`src/rtl/regfile_write_bank.sv`:
```
// Eight-entry write bank for the datapath register file: single writes, LM burst
// sequencing from a register mask, and R7 (PC) auto-increment.
//
//  state | meaning
//  ------+----------------------------------------------------------
//  IDLE  | single writes and lm_start accepted
//  BURST | one LM beat per accepted handshake, lowest pending bit first
module regfile_write_bank #(
   parameter int unsigned WIDTH    = 16,
   parameter logic [WIDTH-1:0] PC_RESET = '0
) (
   input  logic             clk,
   input  logic             resetn,
   input  logic             wr_en,
   input  logic [2:0]       wr_addr,
   input  logic [WIDTH-1:0] wr_data,
   input  logic             pc_inc,
   input  logic             lm_start,
   input  logic [7:0]       lm_mask,
   input  logic [WIDTH-1:0] lm_data,
   input  logic             lm_valid,
   output logic             lm_ready,
   output logic [2:0]       lm_addr,
   output logic             lm_busy,
   output logic             lm_done,
   output logic [WIDTH-1:0] data0,
   output logic [WIDTH-1:0] data1,
   output logic [WIDTH-1:0] data2,
   output logic [WIDTH-1:0] data3,
   output logic [WIDTH-1:0] data4,
   output logic [WIDTH-1:0] data5,
   output logic [WIDTH-1:0] data6,
   output logic [WIDTH-1:0] data7
);

   localparam logic IDLE  = 1'b0;
   localparam logic BURST = 1'b1;

   logic             state;
   logic [7:0]       pending;
   logic             done_q;
   logic [WIDTH-1:0] regs [0:7];

   logic [7:0]       wr_sel;
   logic [WIDTH-1:0] wr_val;
   logic             beat;
   logic [7:0]       pending_nx;

   // Lowest set bit of pending wins; decoded only from registered state.
   always_comb begin
      lm_addr = 3'd0;
      if (state == BURST) begin
         for (int i = 7; i >= 0; i--) begin
            if (pending[i]) lm_addr = 3'(i);
         end
      end
   end

   assign lm_busy    = (state == BURST);
   assign lm_ready   = (state == BURST);
   assign lm_done    = done_q;
   assign beat       = lm_ready & lm_valid;
   assign pending_nx = pending & ~(8'd1 << lm_addr);

   always_comb begin
      wr_sel = 8'd0;
      wr_val = wr_data;
      if (state == IDLE && wr_en) begin
         wr_sel[wr_addr] = 1'b1;
      end else if (beat) begin
         wr_sel[lm_addr] = 1'b1;
         wr_val          = lm_data;
      end
   end

   always_ff @(posedge clk) begin
      if (!resetn) begin
         state   <= IDLE;
         pending <= 8'd0;
         done_q  <= 1'b0;
         for (int i = 0; i < 7; i++) regs[i] <= '0;
         regs[7] <= PC_RESET;
      end else begin
         done_q <= 1'b0;
         case (state)
            IDLE: begin
               if (lm_start) begin
                  if (lm_mask != 8'd0) begin
                     pending <= lm_mask;
                     state   <= BURST;
                  end else begin
                     done_q  <= 1'b1;
                  end
               end
            end
            default: begin
               if (beat) begin
                  pending <= pending_nx;
                  if (pending_nx == 8'd0) begin
                     state  <= IDLE;
                     done_q <= 1'b1;
                  end
               end
            end
         endcase

         for (int i = 0; i < 8; i++) begin
            if (wr_sel[i]) regs[i] <= wr_val;
         end
         // An explicit R7 write overrides the PC increment.
         if (pc_inc && !wr_sel[7]) regs[7] <= regs[7] + {{(WIDTH-1){1'b0}}, 1'b1};
      end
   end

   assign data0 = regs[0];
   assign data1 = regs[1];
   assign data2 = regs[2];
   assign data3 = regs[3];
   assign data4 = regs[4];
   assign data5 = regs[5];
   assign data6 = regs[6];
   assign data7 = regs[7];

endmodule

```
`config.mk`:
```
export PLATFORM = ihp-sg13g2
export DESIGN_NAME = regfile_write_bank
export DESIGN_NICKNAME = d
export VERILOG_FILES = /design/src/rtl/regfile_write_bank.sv
export SDC_FILE = /design/constraint.sdc
export NUM_CORES = 1
export LEC_CHECK = 0
export ABC_CLOCK_PERIOD_IN_PS = 1300
export BUFFER_PORTS_ARGS = -buffer_cell sg13g2_buf_2
export CAP_MARGIN = 0
export CORE_MARGIN = 22
export CORE_UTILIZATION = 40
export DETAILED_ROUTE_END_ITERATION = 10
export PLACE_DENSITY = 0.65
export REMOVE_ABC_BUFFERS = 1
export SLEW_MARGIN = 20
export SYNTH_ARGS = -nofsm -noshare
export SYNTH_HDL_FRONTEND = slang
export SYNTH_SLANG_ARGS = --single-unit
```
`constraint.sdc`:
```
create_clock -name clk -period 1.3 [get_ports clk]
set_input_delay 0.26 -clock clk [delete_from_list [all_inputs] [get_ports clk]]
set_output_delay 0.26 -clock clk [all_outputs]
set_load 0.01 [all_outputs]
```
# Yosys cells after proc, flatten, opt, wreduce, memory -nomap -nowiden
# Memories as Yosys holds them, arrays and structs flattened.
# Index checks and enable logic that the tools add are counted.
# word_totals
mem_count	1
regBits	10
ramBits	128
output_inout_bits	134
# classes
shift	1
addsub	1
eq_ne	1
mux	68
reduce_logical	10
bitwise_logic	13
magnitude_cmp	4
# mem_list
name	depth	width	read_ports	rd_clocked_by_memory_dff	write_ports	line_no	rtl
regs	8	16	8	0	8	42	logic [WIDTH-1:0] regs [0:7];
# op_table
operator	count
2-to-1 mux 16 bit	11
2-to-1 mux 8 bit	6
2-to-1 mux 1 bit	40
2-to-1 mux 3 bit	9
adder 16 x 1 -> 16 bit, second input constant	1
OR 1 bit	9
AND 8 bit	1
zero test 8 bit	1
less-than comparator 3 x 4 -> 1 bit, second input constant	2
NOT 8 bit	1
nonzero test 8 bit	1
left shift 1 x 3 -> 8 bit, first input constant	1
demux 1 bit (select 3 bit)	2
>= comparator 3 x 1 -> 1 bit, second input constant	2
logical AND 1 bit	4
nonzero test 2 bit	2
AND reduction 3 bit	1
inequality test 2 x 1 -> 1 bit, second input constant	1
AND 1 bit	1
zero test 1 bit	1
NOT 1 bit	1

# Logic depth before layout (Yosys ltp)
# Gate-level depths: netlist of the first run.
# logic_depth
depth_word	21
ltp_mapped	10
depth_no_buf	6

# Worst setup path after synthesis of the first run
# No wires, ideal clock.
# synth_path
path_kind	reg-to-reg
start	register pending[2]
end	memory regs[1][5] (netlist: regs[0][21])
path_stages_with_launch	9
setup_time_ns	0.122
path_slack_ns	0.057
period_less_slack_ns	1.243
t_arrival_ns	1.121
t_required_ns	1.178
path_cell_list	dfrbpq_1 -> buf_16 -> or4_1 -> o21ai_1 -> nor3_1 -> a21oi_2 -> buf_8 -> buf_16 -> mux2_1
# synth_rtl
item	line_no	rtl
start: declaration	40	logic [7:0] pending;
start signal: assignment	89	pending <= lm_mask;
start signal: assignment	98	pending <= pending_nx;
end: declaration	42	

# Worst setup path after layout of the first run
# layout_path
start	register pending[6]
end	output lm_addr[0]
# layout_between
elab_chain_cells	8
# layout_rtl
item	line_no	rtl
2-to-1 mux 3 bit (7 in a row)	54	if (pending[i]) lm_addr = 3'(i);
2-to-1 mux 3 bit	52	if (state == BURST) begin
end: declaration	23	output logic [2:0] lm_addr,
# Every way passes these cells.

==> metrics.md, run 1 <==
| Metric | Value |
|---|---|
| Status | `finished, violations left` |
| Failing checks | `fanout limit, setup timing` |
| Syn. warnings | `1` |
| WL Metal2 | `17100 um` |
| Finished Core Util | `57.5%` |
| Sequential cell area | `6780 um2` |
| Worst EP arrival | `1.22 ns` |
| R2r startpoint | `pending[1]$_SDFFE_PN0P_` |
| Syn Inst Count | `750` |
| RSZ-0062 raised after global routing | `true` |
| Vias in the first global route | `6755` |
| Worst rel slew slack | `88.8%` |
| Antenna Diode Count | `0` |
| Internal cell power | `10.3 mW` |
| Num rows | `47` |
| Vias per cell | `5.35` |
| Setup crit end kind | `output port` |
| Min Tclk post-route | `1.48 ns` |
| H-Tree Depth | `5` |
| Synth Cell Area | `13200 um2` |
| Synth unique cells | `36` |
| Cell area after placement | `16500 um2` |
| Routed Antenna Nets | `0` |
| Clk sinks | `138` |
| Synth top area share | `51.4%` |
| Critical path buffer and inverter count | `4` |
| Crit path required time | `1.04 ns` |
| Startpoint Class | `register` |
| Worst-margin pin slew | `0.281 ns` |
| DR iter-0 viols | `310` |
| Max cap viols | `0` |
| Setup WS pre-CTS | `-0.152 ns` |
| DP Wirelength | `26000 um` |
| Sw Share | `18.2%` |
| Most frequent cell after synthesis | `dfrbpq_1` |
| Max VDD drop | `13.6 mV` |
| Worst setup path startpoint | `pending[6]$_SDFFE_PN0P_` |
| Chip Width | `225 um` |
| Clk Latency, worst-skew pair | `0.37 ns` |
| Comb pwr share | `9.6%` |
| Top_reg_cell synth | `dfrbpq_1` |
| Gr ovfl total | `0` |
| CTS tree | `built` |
| Global-route wire length before repair | `48800 um` |
| Remaining DRCs | `0` |
| IO Port Bufs | `182` |
| Register area share after synthesis | `51.4%` |
| GP Congestion | `0.602` |
| Num CTS Buffers | `49` |
| Cell area after layout | `18500 um2` |
| Clock skew | `0.00763 ns` |
| Yosys top cell by area | `dfrbpq_1` |
| WL Metal4 | `592 um` |
| Power density cells | `681 nW/um2` |
| Reg2reg path depth | `8` |
| Final period util | `114%` |
| Register-to-register path setup slack | `-0.09 ns` |
| Area Growth Syn to Fin | `40.3%` |
| Pin count of the biggest net entering global routing | `17` |
| Total Nets Final | `1269` |
| Total GRT Usage | `8.50%` |
| Die height | `225 um` |
| Die ar. | `50800 um2` |
| Design Power | `12.6 mW` |
| Pleak | `974 nW` |
| CP delay by family, top | `buffers and inverters` |
| Antenna violations before repair | `0` |
| Setup ws final | `-0.182 ns` |
| Yosys reg bits | `138` |
| Sequential Power Share | `48.7%` |
| Share of cells above drive strength 1 | `27.1%` |
| Hold path depth | `3` |
| CP cell instances | `nand2b_1 > a221oi_1 > buf_2 > o21ai_1 > buf_4 > inv_8 > buf_8` |
| Area contributors post-synth | `dfrbpq_1 (51%), mux2_1 (8.8%), and2_1 (4.1%)` |
| CTS max path bufs | `3` |
| I/O Pins | `183` |
| Core area | `32100 um2` |
| Worst R2R End | `regs[0][31]$_SDFFCE_PN0P_` |
| CP max-delay cell | `dfrbpq_2` |
| Fill cells | `1796` |
| Routed wire length | `33000 um` |
| Initial core utilization | `40.9%` |
| Setup TNS | `-2.38 ns` |
| Fmax | `675 MHz` |
| Mean Syn Cell Area | `17.6 um2` |
| Clk root buf | `buf_8` |
| Number of max-fanout violations in the final report | `1` |
| DRT Pass-1 Iters | `4` |
| Hold Fails Final Rpt | `0` |
| Max-slew violations | `0` |
| Crit-path max FO | `2` |
| Metal3 routed WL | `15200 um` |
| NetSw | `2.29 mW` |
| Clock power share | `41.6%` |
| Clock-pin slew on the worst setup and hold paths | `0.03 ns` |
| Critical Path Max Stage Delay | `0.18 ns` |
| Hold Path Class | `in2reg` |
| CP Class | `reg2out` |
| Via count | `6564` |
| Wire length per cell | `26.8 um` |
| Area of the multi-input gates | `5660 um2` |
| # setup viols final | `31` |
| Worst hold endpoint | `pending[2]$_SDFFE_PN0P_` |
| Hold-fix buffers, CTS | `0` |
| HP Start | `lm_mask[2]` |
| Top cells by count, synth | `dfrbpq_1 (138), mux2_1 (64), nand2_1 (62)` |
| # Taps | `0` |
==> cell usage in the layout (no fill, tap or decap), types with 53 or more instances in the layout <==
master    instances
nand2_1          61
buf_1            95
buf_2           211
nor2_1           54
and2_1           59
buf_8            59
dfrbpq_1        129
tiehi           138
nor2b_1          53
mux2_1           63
==> power by group through the flow <==
stage                     clock [mW]  sequential, mW  combinational (mW)
after detailed placement           0            6.17                1.13
after CTS                       5.30            6.13                1.18
after floorplan                    0            6.20               0.507
after global placement             0            6.17                1.13
final                           5.24            6.13                1.21
after global routing            5.54            6.15                1.33
==> through the flow <==
| stage | hold WS (ns) | instances |
|---|---|---|
| after floorplan | 0.299 | 823 |
| after global placement | 0.289 | 1140 |
| after detailed placement | 0.291 | 1141 |
| after CTS | 0.0515 | 1218 |
| after global routing | 0.0596 | 1228 |
| final | 0.0749 | 1228 |
==> final cells by class <==
class | instances | area share, %
clock buffer | 49 | 8.14
clock inverter | 10 | 0.295
tie | 138 | 5.42
sequential | 138 | 36.7
multi-input combinational | 539 | 30.6
timing repair buffer | 346 | 18.5
inverter | 8 | 0.314
==> cell families after synthesis <==
| group | after synthesis | synth area share, % |
|---|---|---|
| compound gates | 86 | 6.72 |
| xor+xnor | 15 | 1.65 |
| buf+inv | 72 | 6.05 |
| flops | 138 | 51.4 |
| mux | 64 | 8.82 |
| other cells | 1 | 0.0551 |
| simple gates | 374 | 25.3 |
==> routing by layer <==
layer | share of wire, % | GRT usage, % | up-vias
Metal1 | - | - | 3493
Metal2 | 52 | 20.2 | 2960
Metal3 | 46 | 14.4 | 111
Metal4 | 1.8 | 0.0346 | 0
Metal5 | 0 | 0 | -
==> what timing repair did <==
action	in CTS	in global routing
endpoints found under the setup margin	22	77
pin swaps	9	12
resized for setup	20	18
setup buffers	18	14
endpoints found under the hold margin	0	0
==> worst min-delay path: cells and delay by family <==
kind,cells,cell delay [ns]
AND/OR/NAND/NOR,1,0.04
buffers and inverters,1,0.06
AO/OA/AOI/OAI,1,0.05
==> flip-flops by register name (all words and copies together) (netlist names) <==
name / flops
pending: 8
lm_busy: 1
regs: 128
lm_done: 1
==> how the worst max path moves through the flow <==
stage	end	slack, ns	depth (start not counted)
2_1_floorplan	regs[1][0]$_SDFFCE_PN0P_	-0.86	5
3_3_place_gp	regs[0][3]$_SDFFCE_PN0P_	-0.12	7
3_5_place_dp	regs[0][3]$_SDFFCE_PN0P_	-0.15	7
4_1_cts	lm_addr[0]	-0.21	7
5_1_grt	lm_addr[0]	-0.27	7
6_report	lm_addr[0]	-0.18	7
Note: power is estimated with default switching activity, not from simulation.
==> inputs of run 2 (changes only) <==
CORE_ASPECT_RATIO = 0.9   (was default)
CTS_BUF_LIST = sg13g2_buf_8   (was default)
==> run 2 against run 1 <==
Effect of this change: cell area grew 1.7%; first-iteration DRC count shrank 4.5%; global-route usage shrank 0.12 points; combinational power grew 7%; count of clock-buffer cells in the layout is the same; the flow still finishes with violations (fanout limit, setup timing); power shrank 7.5%; non-clock buffer count grew 7.
==> metrics.md, run 2 (synthesis gave the netlist of run 1 again) <==
| Metric | Value |
|---|---|
| Status | `finished, violations left` |
| Failing checks | `fanout limit, setup timing` |
| Number of max-fanout violations in the final report | `1 (unchanged)` |
| Vias in the first global route | `6944 (+2.8%)` |
| Power density cells | `619 nW/um2 (-9.1%)` |
| CP Class | `reg2out` |
| Worst R2R End | `pending[4]$_SDFFE_PN0P_` |
| Largest register FFs | `128 (unchanged)` |
| Critical Path Max Stage Delay | `0.20 ns (+0.02 ns)` |
| Fill cells | `1774 (-1.2%)` |
| Area of the multi-input gates | `5850 um2 (+3.4%)` |
| Clock power share | `36.0% (-5.6 points)` |
| Design Power | `11.6 mW (-7.5%)` |
| Min Tclk post-route | `1.36 ns (-0.118 ns)` |
| Cell area after layout | `18800 um2 (+1.7%)` |
| IO Port Bufs | `182 (unchanged)` |
| # Taps | `0 (unchanged)` |
| Setup crit end kind | `output port` |
| Total GRT Usage | `8.38% (-0.12 points)` |
| Wire length per cell | `26.6 um (-0.76%)` |
| Die ar. | `50800 um2 (about the same)` |
| Via count | `6567 (+0.046%)` |
| Worst rel slew slack | `88.5% (-0.29 points)` |
| Clk Latency, worst-skew pair | `0.30 ns (-0.07 ns)` |
| Sw Share | `18.6% (+0.39 points)` |
| Worst hold endpoint | `pending[4]$_SDFFE_PN0P_` |
| Setup TNS | `-0.423 ns (+1.96 ns)` |
| Num rows | `45 (-4.3%)` |
| Worst-margin pin slew | `0.288 ns (+0.00718 ns)` |
| Gr ovfl total | `0 (unchanged)` |
| RSZ-0062 raised after global routing | `true` |
| Core area | `32500 um2 (+1.1%)` |
| Remaining DRCs | `0 (unchanged)` |
| Reg2reg path depth | `12 (+4)` |
| Internal cell power | `9.46 mW (-8.0%)` |
| Routed Antenna Nets | `0 (unchanged)` |
| Worst EP arrival | `1.10 ns (-0.12 ns)` |
| Antenna violations before repair | `0 (unchanged)` |
| Clock-pin slew on the worst setup and hold paths | `0.03 ns (about the same)` |
| Max VDD drop | `9.73 mV (-28%)` |
| Initial core utilization | `40.5% (-0.44 points)` |
| Final period util | `105% (-9.1 points)` |
| Clock skew | `0.00777 ns (+0.000132 ns)` |
| GP Congestion | `0.581 (-3.3%)` |
| DRT Pass-1 Iters | `4 (unchanged)` |
| CP cell instances | `nand2b_1 > a221oi_1 > o21ai_1 > buf_2 > inv_4 > buf_8` |
| Top reg by flops | `regs` |
| CTS tree | `built` |
| Clk root buf | `buf_8` |
| Clk sinks | `138 (unchanged)` |
| H-Tree Depth | `5 (unchanged)` |
| Num CTS Buffers | `49 (unchanged)` |
| Crit path required time | `1.04 ns (about the same)` |
| Global-route wire length before repair | `48900 um (+0.19%)` |
| Chip Width | `235 um (+4.4%)` |
| Most frequent cells in the layout | `buf_2 (207), tiehi (138), dfrbpq_1 (129)` |
| DP Wirelength | `25500 um (-1.8%)` |
| Top sig layer | `Metal5` |
| CTS max path bufs | `3 (unchanged)` |
| Pleak | `991 nW (+1.7%)` |
| Max cap viols | `0 (unchanged)` |
| Max-slew violations | `0 (unchanged)` |
| I/O Pins | `183 (unchanged)` |
| CP max-delay cell | `a221oi_1` |
| Share of cells above drive strength 1 | `30.7% (+3.6 points)` |
| Cell area after placement | `16500 um2 (-0.26%)` |
| NetSw | `2.17 mW (-5.6%)` |
| Vias per cell | `5.32 (-0.52%)` |
| Hold Path Class | `in2reg` |
| Sequential cell area | `6780 um2 (unchanged)` |
| Comb pwr share | `11.2% (+1.6 points)` |
| Startpoint Class | `register` |
| Sequential Power Share | `52.8% (+4.1 points)` |
| WL Metal2 | `16600 um (-3.3%)` |
| Fmax | `733 MHz (+8.6%)` |
| Hold path depth | `3 (unchanged)` |
| Setup WS pre-CTS | `-0.0978 ns (+0.0539 ns)` |
| Crit-path max FO | `3 (+1)` |
| Hold-fix buffers, CTS | `0 (unchanged)` |
| Die height | `216 um (-4.1%)` |
| HP Start | `lm_mask[4]` |
| Largest regs | `regs x128, pending x8` |
| Most common cell after layout, fill and taps aside | `buf_2` |
| # setup viols final | `19 (-39%)` |
| Setup ws final | `-0.0645 ns (+0.118 ns)` |
| Total Nets Final | `1276 (+0.55%)` |
| Register-to-register path setup slack | `-0.05 ns (+0.04 ns)` |
| R2r startpoint | `pending[2]$_SDFFE_PN0P_` |
| Placed Cells | `1140 (-0.088%)` |
| Area Growth Syn to Fin | `42.7%` |
| Final non-filler cell total | `1235 (+0.57%)` |
| Hold Fails Final Rpt | `0 (unchanged)` |
| Pin count of the biggest net entering global routing | `17 (unchanged)` |
| Routed wire length | `32900 um (-0.19%)` |
| Antenna Diode Count | `0 (unchanged)` |
| WL Metal4 | `655 um (+11%)` |
| DR iter-0 viols | `296 (-4.5%)` |
| Metal3 routed WL | `15600 um (+2.8%)` |
[run 2: cell types whose count changed in the layout (fill, tap and decap cells not counted), moves of 5 or more]
cell     delta
nor2b_1    -14
nor2b_2    +14
nor3_1     -11
buf_16      -6
nor3_2     +11
a21oi_2     +5
a21oi_1     -5
buf_8      +20
[run 2: worst max-delay path by stage]
stage / startpoint / to / slack [ns]
3_5_place_dp: lm_valid / regs[1][18]$_SDFFCE_PN0P_ / -0.1
3_3_place_gp: lm_valid / regs[0][31]$_SDFFCE_PN0P_ / -0.06
5_1_grt: pending[6]$_SDFFE_PN0P_ / lm_addr[0] / -0.14
4_1_cts: pending[6]$_SDFFE_PN0P_ / lm_addr[0] / -0.07
6_report: pending[6]$_SDFFE_PN0P_ / lm_addr[0] / -0.06
2_1_floorplan: lm_busy$_SDFF_PN0_ / regs[1][0]$_SDFFCE_PN0P_ / -0.86
[run 2: layer usage]
metal,vias up,global-route usage (%)
Metal5,-,0
Metal4,3,0
Metal3,106,14.6
Metal2,2947,19.3
Metal1,3511,-
[run 2: timing repair]
item,CTS,global route
setup endpoints to repair,58,118
setup buffers,24,14
gates resized for setup,31,93
pin swaps,13,40
[run 2: power groups by stage]
| stage | clock, mW | sequential, mW | combinational (mW) |
|---|---|---|---|
| 2_1_floorplan | 0 | 6.20 | 0.507 |
| 3_3_place_gp | 0 | 6.17 | 1.11 |
| 3_5_place_dp | 0 | 6.18 | 1.12 |
| 4_1_cts | 4.24 | 6.13 | 1.19 |
| 5_1_grt | 4.46 | 6.15 | 1.42 |
| 6_report | 4.19 | 6.14 | 1.30 |
[run 2: final cells by class]
cell class              count  area share, %
clock inverters            10          0.290
multi-input cells         539           31.1
tie cells                 138           5.33
clock buffers              49           6.15
flip-flops and latches    138           36.1
inverters                   8          0.270
repair buffers            353           20.8
[run 2: critical path: cells and delay by family (launching register included)]
family / cells / cell delay [ns]
simple gates: 1 / 0.11
buf+inv: 3 / 0.22
compound gates: 2 / 0.29
flops: 1 / 0.18
[run 2: stage by stage]
stage	utilization, %	hold slack, ns
after CTS	55.4	0.124
after global routing	57.8	0.127
after global placement	50.6	0.288
final	57.8	0.152
after floorplan	-	0.299
after detailed placement	50.7	0.292
==> inputs of run 3 (changes only) <==
ABC_AREA = 1   (was default)
ABC_CLOCK_PERIOD_IN_PS = default   (was 1300)
CORE_UTILIZATION = 30   (was 40)
PLACE_DENSITY = default   (was 0.65)
==> run 3 against run 2 <==
Effect of this change: the run still ends with fanout limit, setup timing unresolved; largest cell class unchanged; largest power group unchanged; wire length increased by 1.6%; register-to-register slack got worse by 0.05 ns; non-clock buffer count decreased by 5.
==> metrics.md, run 3 <==
| Metric | Value |
|---|---|
| Status | `finished, violations left` |
| Failing checks | `fanout limit, setup timing` |
| CP max-delay cell | `dfrbpq_1` |
| Sw Share | `19.3% (+0.64 points)` |
| Worst rel slew slack | `89.8% (+1.3 points)` |
| Clock skew | `0.00742 ns (-0.000349 ns)` |
| CP cell instances | `nand2b_1 > nor2_2 > inv_2 > nor2_2 > inv_2 > buf_1 > nor2_2 > nand2_2 > o21ai_1 > buf_8 > buf_16 > mux2_1` |
| Area Growth Syn to Fin | `53.2%` |
| Remaining DRCs | `0 (unchanged)` |
| Sequential Power Share | `52.5% (-0.3 points)` |
| Area contributors post-synth | `dfrbpq_1 (57%), o21ai_1 (11%), nand2_1 (7.8%)` |
| Total GRT Usage | `7.47% (-0.91 points)` |
| Internal cell power | `9.47 mW (about the same)` |
| Clock power share | `35.9% (about the same)` |
| Total Nets Final | `1301 (+2.0%)` |
| Hold Path Class | `in2reg` |
| Global-route wire length before repair | `48400 um (-1.0%)` |
| Yosys top cell by area | `dfrbpq_1` |
| NetSw | `2.26 mW (+4.3%)` |
| # setup viols final | `101 (+82)` |
| Setup TNS | `-4.55 ns (-4.13 ns)` |
| Crit-path most repeated cell | `nor2_2` |
| Number of max-fanout violations in the final report | `1 (unchanged)` |
| Setup ws final | `-0.0992 ns (-0.0347 ns)` |
| Num CTS Buffers | `49 (unchanged)` |
| I/O Pins | `183 (unchanged)` |
| Final non-filler cell total | `1260 (+2.0%)` |
| Sequential cell area | `6770 um2 (-0.11%)` |
| Crit path required time | `1.48 ns (+0.44 ns)` |
| DRT Pass-1 Iters | `4 (unchanged)` |
| Min Tclk post-route | `1.40 ns (+0.0347 ns)` |
| DR iter-0 viols | `274 (-7.4%)` |
| Antenna violations before repair | `0 (unchanged)` |
| Vias per cell | `4.93 (-7.3%)` |
| Num rows | `49 (+8.9%)` |
| Most frequent cell after synthesis | `o21ai_1` |
| Worst EP arrival | `1.58 ns (+0.48 ns)` |
| Most frequent cells in the layout | `buf_2 (211), o21ai_1 (148), inv_1 (138), tiehi (138), dfrbpq_1 (133)` |
| CTS tree | `built` |
| Core area | `38700 um2 (+19%)` |
| Comb pwr share | `11.6% (+0.4 points)` |
| Die ar. | `58700 um2 (+15%)` |
| Die height | `232 um (+7.4%)` |
| Fill cells | `2321 (+31%)` |
| DP Wirelength | `25500 um (+0.10%)` |
| Most common cell after layout, fill and taps aside | `buf_2` |
| RSZ-0062 raised after global routing | `true` |
| H-Tree Depth | `5 (unchanged)` |
| # Taps | `0 (unchanged)` |
| Register area share after synthesis | `57.4% (+6.0 points)` |
| Routed wire length | `33400 um (+1.6%)` |
| Max-slew violations | `0 (unchanged)` |
| Clk sinks | `138 (unchanged)` |
| Finished Core Util | `46.7% (-11 points)` |
| Setup crit end kind | `register` |
| Critical path buffer and inverter count | `5 (+2)` |
| Clk root buf | `buf_8` |
| Top_reg_cell synth | `dfrbpq_1` |
| GP Congestion | `0.550 (-5.5%)` |
| Share of cells above drive strength 1 | `33.4% (+2.7 points)` |
| Final period util | `108% (+2.7 points)` |
| CTS max path bufs | `3 (unchanged)` |
| Chip Width | `253 um (+7.5%)` |
| Clock-pin slew on the worst setup and hold paths | `0.03 ns (about the same)` |
| Register-to-register path setup slack | `-0.1 ns (-0.05 ns)` |
| Mean Syn Cell Area | `15.7 um2 (-11%)` |
| Largest register FFs | `128 (unchanged)` |
| Fmax | `715 MHz (-2.5%)` |
| Routed Antenna Nets | `0 (unchanged)` |
| Startpoint Class | `register` |
| Area of the multi-input gates | `4260 um2 (-27%)` |
| Pleak | `1420 nW (+43%)` |
| Synth unique cells | `30 (-17%)` |
| Placed Cells | `1174 (+3.0%)` |
| Top cells by count, synth | `o21ai_1 (148), dfrbpq_1 (138), inv_1 (136)` |
| Power density cells | `649 nW/um2 (+4.9%)` |
| Yosys reg bits | `138 (unchanged)` |
| Synth top area share | `57.4% (+6.0 points)` |
| Top reg by flops | `regs` |
| Largest regs | `regs x128, pending x8` |
| Max cap viols | `0 (unchanged)` |
| Via count | `6213 (-5.4%)` |
| Worst-margin pin slew | `0.255 ns (-0.0331 ns)` |
| Syn. warnings | `1 (unchanged)` |
| Wire length per cell | `26.5 um (-0.41%)` |
| Vias in the first global route | `6456 (-7.0%)` |
| Clk Latency, worst-skew pair | `0.30 ns (about the same)` |
| CP delay by family, top | `simple AND/OR/NAND/NOR gates` |
| Pin count of the biggest net entering global routing | `17 (unchanged)` |
| Hold Fails Final Rpt | `0 (unchanged)` |
| Synth Cell Area | `11800 um2 (-10%)` |
| Antenna Diode Count | `0 (unchanged)` |
| IO Port Bufs | `182 (unchanged)` |
| Initial core utilization | `30.5% (-10 points)` |
| Design Power | `11.7 mW (+0.83%)` |
| Critical Path Max Stage Delay | `0.17 ns (-0.03 ns)` |
| Syn Inst Count | `752 (+0.27%)` |
| CP Class | `reg2reg` |
| Crit-path max FO | `8 (+5)` |
| Max VDD drop | `15.7 mV (+61%)` |
| Hold-fix buffers, CTS | `0 (unchanged)` |
| Gr ovfl total | `0 (unchanged)` |
-- run 3: power groups by stage --
| stage | Sequential, mW | Clock [mW] | Combinational, mW |
|---|---|---|---|
| after floorplan | 6.22 | 0 | 0.433 |
| after global placement | 6.18 | 0 | 1.16 |
| after detailed placement | 6.19 | 0 | 1.17 |
| after CTS | 6.15 | 4.27 | 1.26 |
| after global routing | 6.17 | 4.48 | 1.49 |
| final | 6.15 | 4.22 | 1.36 |
-- run 3: timing repair --
action,in CTS,in global routing
gates resized for setup,72,70
setup buffers,8,21
pin swaps,12,18
endpoints found under the setup margin,119,138
-- run 3: cell type report --
class	instances	share of cell area, %
Clock inverter	10	0.301
Tie cell	138	5.55
Timing Repair Buffer	348	22.2
Inverter	140	4.44
Clock buffer	49	6.40
Sequential cell	138	37.5
Multi-Input combinational cell	437	23.6
-- run 3: cell families (layout without fill, tap and decap cells) --
logic type / Yosys count / count (layout) / share of synthesized area, %
and+or+nand+nor: 219 / 219 / 14.8
buffers and inverters: 176 / 547 / 9.02
DFF: 138 / 138 / 57.4
other: 1 / 138 / 0.0616
muxes: 16 / 16 / 2.46
AOI/OAI and AO/OA: 193 / 193 / 15.2
xor gates and xnor gates: 9 / 9 / 1.11
-- run 3: final timing paths --
kind | cells after the start | start | endpoint
max | 12 | pending[0]$_SDFFE_PN0P_ | regs[1][35]$_SDFFCE_PN0P_
min | 3 | lm_mask[0] | pending[0]$_SDFFE_PN0P_
max reg2reg | 12 | pending[0]$_SDFFE_PN0P_ | regs[1][35]$_SDFFCE_PN0P_
min reg2reg | 2 | regs[0][17]$_SDFFCE_PN0P_ | regs[0][17]$_SDFFCE_PN0P_
-- run 3: tightest hold or removal path, stage by stage --
cell	delay, ns
buf_2	0.06
a22oi_1	0.08
nor2_1	0.04
-- run 3: stage by stage --
stage                     hold WS, ns  setup slack, ns  area [um2]
after floorplan                 0.297           -0.874       12500
after global placement          0.287          -0.0959       15800
after detailed placement        0.288           -0.120       15800
after CTS                       0.138          -0.0781       17500
after global routing            0.151           -0.186       18100
final                           0.170          -0.0992       18100
-- run 3: layer usage --
layer | track usage, % | part of all wire, % | routed length (um) | vias up
Metal1 | - | - | - | 3385
Metal2 | 17.9 | 53 | 17600 | 2728
Metal3 | 12.5 | 45 | 15100 | 98
Metal4 | 0.0594 | 2.0 | 677 | 2
Metal5 | 0 | 0.042 | 14 | -
